$ cat src/rtl/multi_digit_display.sv
// multi_digit_display
//   N-digit multiplexed 7-segment driver. A binary value captured on LOAD is converted
//   to BCD by a sequential shift-add-3 (double dabble) engine, then the digits are
//   time-multiplexed onto one shared segment bus. Supports signed/unsigned input,
//   minus sign, leading-zero blanking, overflow saturation and a BUSY handshake.
//
// Ports
//   CLK           in   1            system clock, rising edge
//   RESET_N       in   1            asynchronous active-low reset
//   DATA_IN       in   DATA_WIDTH   value to display
//   LOAD          in   1            capture DATA_IN this cycle (ignored while BUSY)
//   SEGMENTS      out  7            {a,b,c,d,e,f,g}, registered
//   DIGIT_SELECT  out  NUM_DIGITS   one-hot digit enable, bit0 = ones digit, registered
//   BUSY          out  1            conversion in progress
//   OVERFLOW      out  1            displayed value is saturated
module multi_digit_display #(
    parameter int unsigned NUM_DIGITS     = 4,
    parameter int unsigned DATA_WIDTH     = 12,
    parameter int unsigned REFRESH_CYCLES = 100_000,
    parameter int unsigned SIGNED_MODE    = 1,
    parameter int unsigned SEG_ACTIVE_LOW = 0,
    parameter int unsigned BLANK_LEADING  = 1
) (
    input  logic                  CLK,
    input  logic                  RESET_N,
    input  logic [DATA_WIDTH-1:0] DATA_IN,
    input  logic                  LOAD,
    output logic [6:0]            SEGMENTS,
    output logic [NUM_DIGITS-1:0] DIGIT_SELECT,
    output logic                  BUSY,
    output logic                  OVERFLOW
);

    // Number of BCD nibbles needed to hold any DATA_WIDTH-bit magnitude.
    localparam int unsigned NB    = DATA_WIDTH * 3 / 10 + 1;
    localparam int unsigned BW    = NB * 4;
    localparam int unsigned SW    = BW + DATA_WIDTH;
    // Digits usable for magnitude; the top digit carries the sign in signed mode.
    localparam int unsigned AVAIL = (SIGNED_MODE != 0) ? NUM_DIGITS - 1 : NUM_DIGITS;
    localparam int unsigned EXT_N = (NB > NUM_DIGITS) ? NB : NUM_DIGITS;
    localparam int unsigned CW    = $clog2(DATA_WIDTH);
    localparam int unsigned SCW   = $clog2(REFRESH_CYCLES);
    localparam int unsigned IW    = $clog2(NUM_DIGITS);

    localparam logic [6:0] GLYPH_MINUS = 7'b0000001;
    localparam logic [6:0] GLYPH_BLANK = 7'b0000000;
    localparam logic [6:0] GLYPH_ZERO  = 7'b1111110;

    typedef enum logic [1:0] {
        StIdle,
        StConvert,
        StCommit
    } state_e;

    function automatic logic [6:0] digit_glyph(input logic [3:0] d);
        logic [6:0] g;
        case (d)
            4'd0:    g = 7'b1111110;
            4'd1:    g = 7'b0110000;
            4'd2:    g = 7'b1101101;
            4'd3:    g = 7'b1111001;
            4'd4:    g = 7'b0110011;
            4'd5:    g = 7'b1011011;
            4'd6:    g = 7'b1011111;
            4'd7:    g = 7'b1110000;
            4'd8:    g = 7'b1111111;
            4'd9:    g = 7'b1110011;
            default: g = GLYPH_BLANK;
        endcase
        return g;
    endfunction

    // Builds the glyph for every digit from a BCD result, sign and overflow flag.
    // Digits are walked from the top down so blanking stops at the first nonzero digit.
    function automatic logic [NUM_DIGITS*7-1:0] build_glyphs(
        input logic [BW-1:0] bcd,
        input logic          neg,
        input logic          ovf
    );
        logic [NUM_DIGITS*7-1:0] g;
        logic [EXT_N*4-1:0]      ext;
        logic [3:0]              dig;
        logic                    seen;
        g              = '0;
        ext            = '0;
        ext[BW-1:0]    = bcd;
        seen           = 1'b0;
        for (int i = NUM_DIGITS - 1; i >= 0; i--) begin
            if ((SIGNED_MODE != 0) && (i == NUM_DIGITS - 1)) begin
                g[i*7+:7] = neg ? GLYPH_MINUS : GLYPH_BLANK;
            end else begin
                dig = ovf ? 4'd9 : ext[i*4+:4];
                if ((dig != 4'd0) || (i == 0) || ovf || (BLANK_LEADING == 0)) begin
                    seen = 1'b1;
                end
                g[i*7+:7] = seen ? digit_glyph(dig) : GLYPH_BLANK;
            end
        end
        return g;
    endfunction

    function automatic logic [6:0] seg_polarity(input logic [6:0] g);
        return (SEG_ACTIVE_LOW != 0) ? ~g : g;
    endfunction

    localparam logic [NUM_DIGITS*7-1:0] RESET_BUF = build_glyphs('0, 1'b0, 1'b0);
    localparam logic [6:0]              SEG_RESET = seg_polarity(GLYPH_ZERO);

    state_e                  state_q;
    logic [SW-1:0]           shift_q;
    logic [CW-1:0]           bit_cnt_q;
    logic                    neg_pend_q;
    logic [NUM_DIGITS*7-1:0] glyph_buf_q;
    logic [SCW-1:0]          scan_cnt_q;
    logic [IW-1:0]           idx_q;

    logic [SW-1:0]           shift_adj;
    logic [SW-1:0]           shift_next;
    logic [BW-1:0]           bcd_res;
    logic                    ovf_res;
    logic [NUM_DIGITS*7-1:0] commit_glyphs;
    logic                    neg_in;
    logic [DATA_WIDTH-1:0]   mag_in;
    logic [IW-1:0]           idx_nxt;
    logic [6:0]              glyph_nxt;

    // Input magnitude; the most negative value wraps to 2^(DATA_WIDTH-1) as unsigned.
    always_comb begin
        neg_in = (SIGNED_MODE != 0) && DATA_IN[DATA_WIDTH-1];
        mag_in = neg_in ? (~DATA_IN + 1'b1) : DATA_IN;
    end

    // One double-dabble step: correct nibbles >= 5, then shift {bcd, bin} left.
    always_comb begin
        shift_adj = shift_q;
        for (int i = 0; i < NB; i++) begin
            if (shift_adj[DATA_WIDTH+i*4+:4] >= 4'd5) begin
                shift_adj[DATA_WIDTH+i*4+:4] = shift_adj[DATA_WIDTH+i*4+:4] + 4'd3;
            end
        end
        shift_next = shift_adj << 1;
    end

    // Overflow when any BCD nibble beyond the available digits is nonzero.
    always_comb begin
        bcd_res = shift_q[SW-1:DATA_WIDTH];
        ovf_res = 1'b0;
        for (int i = 0; i < NB; i++) begin
            if ((i >= int'(AVAIL)) && (bcd_res[i*4+:4] != 4'd0)) begin
                ovf_res = 1'b1;
            end
        end
        commit_glyphs = build_glyphs(bcd_res, neg_pend_q, ovf_res);
    end

    // Conversion FSM with registered BUSY/OVERFLOW.
    always_ff @(posedge CLK or negedge RESET_N) begin
        if (!RESET_N) begin
            state_q     <= StIdle;
            shift_q     <= '0;
            bit_cnt_q   <= '0;
            neg_pend_q  <= 1'b0;
            glyph_buf_q <= RESET_BUF;
            BUSY        <= 1'b0;
            OVERFLOW    <= 1'b0;
        end else begin
            case (state_q)
                StIdle: begin
                    if (LOAD) begin
                        shift_q    <= {{BW{1'b0}}, mag_in};
                        neg_pend_q <= neg_in;
                        bit_cnt_q  <= '0;
                        BUSY       <= 1'b1;
                        state_q    <= StConvert;
                    end
                end
                StConvert: begin
                    shift_q   <= shift_next;
                    bit_cnt_q <= bit_cnt_q + 1'b1;
                    if (bit_cnt_q == CW'(DATA_WIDTH - 1)) begin
                        state_q <= StCommit;
                    end
                end
                StCommit: begin
                    glyph_buf_q <= commit_glyphs;
                    OVERFLOW    <= ovf_res;
                    BUSY        <= 1'b0;
                    state_q     <= StIdle;
                end
                default: begin
                    state_q <= StIdle;
                    BUSY    <= 1'b0;
                end
            endcase
        end
    end

    always_comb begin
        idx_nxt   = (idx_q == IW'(NUM_DIGITS - 1)) ? '0 : idx_q + IW'(1);
        glyph_nxt = glyph_buf_q[idx_nxt*7+:7];
    end

    // Refresh scan; outputs only change at slot boundaries, independent of the FSM.
    always_ff @(posedge CLK or negedge RESET_N) begin
        if (!RESET_N) begin
            scan_cnt_q   <= '0;
            idx_q        <= '0;
            DIGIT_SELECT <= NUM_DIGITS'(1);
            SEGMENTS     <= SEG_RESET;
        end else begin
            if (scan_cnt_q == SCW'(REFRESH_CYCLES - 1)) begin
                scan_cnt_q   <= '0;
                idx_q        <= idx_nxt;
                DIGIT_SELECT <= NUM_DIGITS'(1) << idx_nxt;
                SEGMENTS     <= seg_polarity(glyph_nxt);
            end else begin
                scan_cnt_q <= scan_cnt_q + SCW'(1);
            end
        end
    end

endmodule

$ cat config.mk
export PLATFORM = asap7
export DESIGN_NAME = multi_digit_display
export DESIGN_NICKNAME = d
export VERILOG_FILES = /design/src/rtl/multi_digit_display.sv
export SDC_FILE = /design/constraint.sdc
export NUM_CORES = 1
export LEC_CHECK = 0
export ABC_AREA = 1
export BUFFER_PORTS_ARGS = -buffer_cell BUFx2_ASAP7_75t_R
export CAP_MARGIN = 0
export CORE_ASPECT_RATIO = 1.5
export CORE_UTILIZATION = 30
export CORNER = BC
export DETAILED_ROUTE_END_ITERATION = 8
export GPL_TIMING_DRIVEN = 0
export PLACE_DENSITY_LB_ADDON = 0.12
export REMOVE_ABC_BUFFERS = 1
export SYNTH_ARGS = -nofsm -noshare
export SYNTH_HDL_FRONTEND = slang
export SYNTH_SLANG_ARGS = --single-unit
export TNS_END_PERCENT = 5
$ cat constraint.sdc
# times in ps, capacitances in fF
create_clock -name CLK -period 345 [get_ports CLK]
set_input_delay 69 -clock CLK [delete_from_list [all_inputs] [get_ports CLK]]
set_output_delay 69 -clock CLK [all_outputs]
set_load 3 [all_outputs]
==> impl_metrics.tcl, run 1 <==
set metrics [dict create \
    required_ps 384 \
    status "finished, final reports clean" \
    start_util 0.303 \
    synthesis.area_um2 78.3 \
    numCtsBuffers 9 \
    root_buffer "BUFx4" \
    ir_drop_uv 3880 \
    worst-path-max-fanout 30 \
    r2r_slack_ps 27 \
    fin_crit_ps 318 \
    worstRegToRegCells 6 \
    crit_end "shift_q[11]" \
    clkLatencyLatePin_ps 50 \
    die_w_um 15.2 \
    fin_crit_sh 0.922 \
    synth-seq-area-share 0.431 \
    cts.clk_slew.worst_paths_ps 21 \
    multi_input_area_um2 38.7 \
    fp-row-count 73 \
    final_nets 692 \
    tightest_slew_ps 177 \
    avgSynthCellArea_um2 0.138 \
    path_class "reg2reg" \
    cts-resized-gates 1 \
    cp-end-kind "flop" \
    fin_util 0.345 \
    critPathLaunch "state_q[1]" \
    yosysTopAreaCell "DFFASRHQNx1" \
    ys_types 36 \
    synth_top_area_share 0.431 \
    insertedDiodeCount 0 \
    ant_nets 0 \
    core-area_um2 259 \
    synth-compound-area-share 0.236 \
    syn_inst 568 \
    grt_max_degree 33 \
    die_h_um 21.8 \
    dr.pass1.iters 3 \
    port_buffers 27 \
    skew_ps 4.00 \
    clkSinkCount 89 \
    vias 5019 \
    drc 0 \
    seqCellArea_um2 33.7 \
    vias_per_cell 6.06 \
    cts_hold_buf 0 \
    synth_ff_type "DFFASRHQNx1" \
    synth-adder-area-share 0 \
    slew_headroom 0.448 \
    rr_endpoint "shift_q[11]" \
    finalSetupViolCount 0 \
    grt_use_total 0.0562 \
    io_pins 28 \
    cp.arrival_ps 357 \
    dp_hpwl_um 1100 \
    grt_pass1_vias 4937 \
    wl_um 1440 \
    synth_comb_area_leader "compound AO/OA/AOI/OAI gates" \
    synth-seq-cells 89 \
    fmax_ghz 3.15 \
    overflow 0 \
    cts_tree "done" \
    synthToLayoutAreaGrowth_pct 13.9 \
    crit_path_start_kind "flop" \
    grt_pass1_wl_um 2410 \
    synthArstFlopShare 1.00 \
    pre_cts_slack_ps -4.00 \
    drive_gt1_frac 0.163 \
    cellLeakagePower_uw 0.0416 \
    gp_congestion 0.546 \
    nFillCells 1289 \
    hold_violations 0 \
    timing.rr.start "state_q[1]" \
    synth-simple-area-share 0.217 \
    ys_warn_count 2 \
    setup_ws_ps 27.1 \
    dieArea_um2 331 \
    slew_violations 0 \
    wire_per_inst_um 1.73 \
    hold_start "DATA_IN[0]" \
    synth-xor-area-share 0.0409 \
    post-cts-setup-buffers 0 \
    cap_violations 0 \
    h-tree-depth 3 \
    hold_path_class "in2reg" \
    synth_area_leaders "DFFASRHQNx1, NOR2x1, OAI21x1" \
    clock_tree.buffer_depth 2 \
    p_per_area_nw_per_um2 19100 \
    grt_setup_unrepaired "no" \
    dr.first_iter.drc_count 96 \
]
-- routing by layer --
| metal | track usage | part of all wire | wire length (um) | vias to the layer above |
|---|---|---|---|---|
| M1 | - | - | - | 1991 |
| M7 | 0 | 0 | 0 | - |
| M6 | 0 | 0 | 0 | 0 |
| M4 | 0.0138 | 0.040 | 57 | 24 |
| M2 | 0.114 | 0.37 | 537 | 2877 |
| M5 | 0.0163 | 0.019 | 28 | 0 |
| M3 | 0.127 | 0.57 | 813 | 127 |
-- how the worst min path moves through the flow --
stage	endpoint	slack (ps)	cells past startpoint
after detailed placement	shift_q[2]	38	1
final	shift_q[0]	34	2
after global placement	shift_q[3]	38	1
after global routing	shift_q[0]	32	2
after CTS	shift_q[0]	32	2
after floorplan	shift_q[5]	37	1
-- sequential cells by signal (all words and copies together), names as in the netlist, 2 cells and up --
signal / cells
shift_q: 28
DIGIT_SELECT: 4
SEGMENTS: 7
scan_cnt_q: 17
glyph_buf_q: 22
bit_cnt_q: 4
state_q: 2
idx_q: 2
-- cell usage after synthesis (2+ instances only) --
cell	instances
NOR2x2	4
OR3x1	2
AND2x2	18
AO32x1	12
XOR2x2	18
OAI22x1	4
BUFx3	7
OA21x2	10
NOR3x1	3
INVx1	91
AND3x1	17
OAI21x1	47
OR4x1	8
NAND2x1	46
NOR2x1	64
AND4x1	4
XNOR2x2	2
AO21x1	51
OA22x2	2
BUFx2	9
NAND2x2	5
AOI21x1	24
AO22x1	5
AOI22x1	11
DFFASRHQNx1	89
NAND3x1	5
-- cell type report --
class | instances | area share
Timing Repair Buffer | 29 | 0.0292
Clock buffer | 12 | 0.0175
Multi-Input combinational cell | 367 | 0.434
Sequential cell | 89 | 0.378
Clock inverter | 4 | 0.00425
Tap cell | 146 | 0.0477
Inverter | 92 | 0.0454
Tie cell | 89 | 0.0436
-- through the flow --
stage          TNS, ps  area (um2)  hold slack (ps)  cells  power, uW
6_report             0        89.2             33.9    828       1700
5_1_grt              0        89.2             31.8    828       1780
4_1_cts              0        89.2             31.6    828       1720
3_5_place_dp     -4.00        87.3             38.1    812       1450
3_3_place_gp     -6.94        86.6             38.1    810       1450
2_1_floorplan        0        80.4             36.8    637       1340
-- critical path: stages (launching register included) --
cell,delay (ps)
DFFASRHQNx1,61
INVx1,35
NOR2x1,82
INVx2,59
AND3x1,33
AND2x2,16
AO21x1,14
-- layout by cell type, fill, tap and decap left out, types with 2 or more instances in the layout --
cell type	netlist	final
NAND3x1	5	5
AOI22x1	11	11
AND4x1	4	4
OA21x2	10	10
NAND2x1	46	46
DFFASRHQNx1	89	89
INVx2	1	2
AOI21x1	24	24
OR4x1	8	8
XOR2x2	18	18
XNOR2x2	2	2
BUFx16f	0	2
AND3x1	17	17
AO32x1	12	12
OA22x2	2	2
NAND2x2	5	5
NOR3x1	3	3
BUFx2	9	27
BUFx12	0	2
AO21x1	51	51
INVx5	0	3
OAI21x1	47	47
AND2x2	18	18
OR3x1	2	2
NOR2x2	4	4
OAI22x1	4	4
INVx1	91	90
TIEHIx1	1	89
AO22x1	5	5
BUFx4	1	9
NOR2x1	64	64
-- cells by family after synthesis --
kind of cell / Yosys count
other: 1
and+or+nand+nor: 179
AOI/OAI and AO/OA: 168
buffers and inverters: 111
xor gates and xnor gates: 20
DFF: 89
-- power breakdown --
group          total (uW)  leakage (uW)  switching (uW)  internal [uW]
Sequential            613       0.00999             118            495
Combinational         820        0.0301             465            355
Clock                 267       0.00159             144            123
Total                1700        0.0416             727            974
No activity file was read; power rests on OpenSTA's default activity.
==> inputs of run 2 (changes only) <==
--- a/config.mk
+++ b/config.mk
@@ -13,7 +13,7 @@
 export CORNER = BC
 export DETAILED_ROUTE_END_ITERATION = 8
 export GPL_TIMING_DRIVEN = 0
-export PLACE_DENSITY_LB_ADDON = 0.12
+export PLACE_DENSITY_LB_ADDON = 0.05
 export REMOVE_ABC_BUFFERS = 1
 export SYNTH_ARGS = -nofsm -noshare
 export SYNTH_HDL_FRONTEND = slang
==> run 2 against run 1 <==
Worst hold slack improved by 0.50 ps; sequential cell count unchanged; critical endpoint unchanged; non-clock buffer count unchanged; critical path depth is the same; clock power decreased by 2%; maximum frequency is 1.1% lower; sequential power about the same; routed wire length up 3.3%; count of clock-buffer cells in the layout increased by 1; power shrank 0.30%.
==> impl_metrics.tcl, run 2 (synthesized netlist as in run 1, its figures left out) <==
set metrics [dict create \
    final_nets 692 \
    port_buffers 27 \
    fp-row-count 73 \
    die_h_um 21.8 \
    status "finished, final reports clean" \
    vias_per_cell 6.09 \
    clkLatencyLatePin_ps 50 \
    grt_use_total 0.0578 \
    slew_headroom 0.451 \
    finalSetupTns_ps 0 \
    crit_chain "INVx1, NOR2x1, INVx2, AND3x1, AND2x2, AO21x1" \
    die_w_um 15.2 \
    hold_violations 0 \
    insertedDiodeCount 0 \
    wl_um 1480 \
    fin_crit_ps 321 \
    top_register "shift_q" \
    grt_max_degree 38 \
    io_pins 28 \
    path_class "reg2reg" \
    dp_cells 812 \
    cp.arrival_ps 357 \
    required_ps 381 \
    crit_path_start_kind "flop" \
    cap_violations 0 \
    grt_pass1_vias 4837 \
    wire_per_inst_um 1.80 \
    nFillCells 1329 \
    critical_path.max_stage_delay_ps 83 \
    numCtsBuffers 9 \
    start_util 0.303 \
    grt_pass1_wl_um 2450 \
    grt_setup_unrepaired "no" \
    gp_congestion 0.548 \
    cts_tree "done" \
    drt-m2-wl_um 574 \
    critPathLaunch "state_q[1]" \
    cts_hold_buf 0 \
    worstRegToRegCells 6 \
    worst-path-max-fanout 30 \
    rr_endpoint "shift_q[11]" \
    wl_m4_um 60 \
    tightest_slew_ps 176 \
    drive_gt1_frac 0.160 \
    ant_nets 0 \
    wl_m3_um 820 \
    layout_commonest_cell "INVx1" \
    synthToLayoutAreaGrowth_pct 13.8 \
    core-area_um2 259 \
    dieArea_um2 331 \
    clock_tree.buffer_depth 2 \
    slowest_stage "NOR2x1" \
    largest_reg_flops 28 \
    fin_crit_sh 0.931 \
    drc 0 \
    cts.clk_slew.worst_paths_ps 20 \
    h-tree-depth 3 \
    p_per_area_nw_per_um2 19000 \
    cp-end-kind "flop" \
    skew_ps 3.31 \
    vias 5028 \
    reg_top3 "shift_q x28, glyph_buf_q x22, scan_cnt_q x17" \
    r2r_slack_ps 24 \
    hold_path_class "in2async" \
    overflow 0 \
    finalSetupViolCount 0 \
    stdcell_count 826 \
    ir_drop_uv 3160 \
    cellLeakagePower_uw 0.0416 \
    timing.rr.start "state_q[1]" \
    slew_violations 0 \
    crit_end "shift_q[11]" \
    clkSinkCount 89 \
    dr.pass1.iters 3 \
    root_buffer "BUFx4" \
    dp_hpwl_um 1120 \
    fmax_ghz 3.11 \
    layout_common_cells "INVx1, DFFASRHQNx1, TIEHIx1" \
    dr.first_iter.drc_count 110 \
]
run 2: report_power, final:
part	internal (uW)	switching, uW	total [uW]
clock	129	132	261
sequential	495	119	614
combinational	356	465	821
run 2: final cells by class:
cell class	instances	area, um2	share of cell area
sequential	89	33.7	0.379
tie	89	3.89	0.0437
tap	146	4.26	0.0478
inverter	92	4.05	0.0455
timing repair buffer	29	2.61	0.0293
clock inverter	1	0.0875	0.000982
multi-input combinational	367	38.7	0.435
clock buffer	13	1.74	0.0195
run 2: how the worst min path moves through the flow:
stage | to | depth (start not counted)
5_1_grt | shift_q[0] | 2
3_3_place_gp | DIGIT_SELECT[0] | 1
3_5_place_dp | shift_q[3] | 1
4_1_cts | shift_q[0] | 2
6_report | DIGIT_SELECT[1] | 1
2_1_floorplan | shift_q[5] | 1
run 2: metrics by stage:
step | utilization | hold slack, ps | area, um2 | power [uW] | worst slack, ps
6_report | 0.345 | 34.4 | 89.1 | 1700 | 23.7
5_1_grt | 0.345 | 31.2 | 89.1 | 1770 | 0.441
4_1_cts | 0.345 | 32.4 | 89.1 | 1720 | 18.8
3_5_place_dp | 0.337 | 38.1 | 87.3 | 1460 | -7.47
3_3_place_gp | 0.335 | 38.0 | 86.6 | 1450 | -8.77
2_1_floorplan | - | 36.8 | 80.4 | 1340 | 58.1
run 2: metal layers:
layer,vias up,GRT usage,share of wire
M1,1989,-,-
M6,0,0,0
M7,-,0,0
M5,0,0.0163,0.018
M2,2895,0.117,0.39
M3,125,0.130,0.55
M4,19,0.0149,0.040
run 2: worst max-delay path, delay by kind of cell (launching register included):
kind,cells,cell delay (ps)
AND/OR/NAND/NOR,3,131
AO/OA/AOI/OAI,1,14
flip-flops,1,60
buffers and inverters,2,95
run 2: repair_timing:
| item | CTS | global route |
|---|---|---|
| gates resized for setup | 1 | 0 |
| setup endpoints to repair | 2 | 0 |
| setup buffers | 0 | 0 |
| hold endpoints to repair | 0 | 0 |
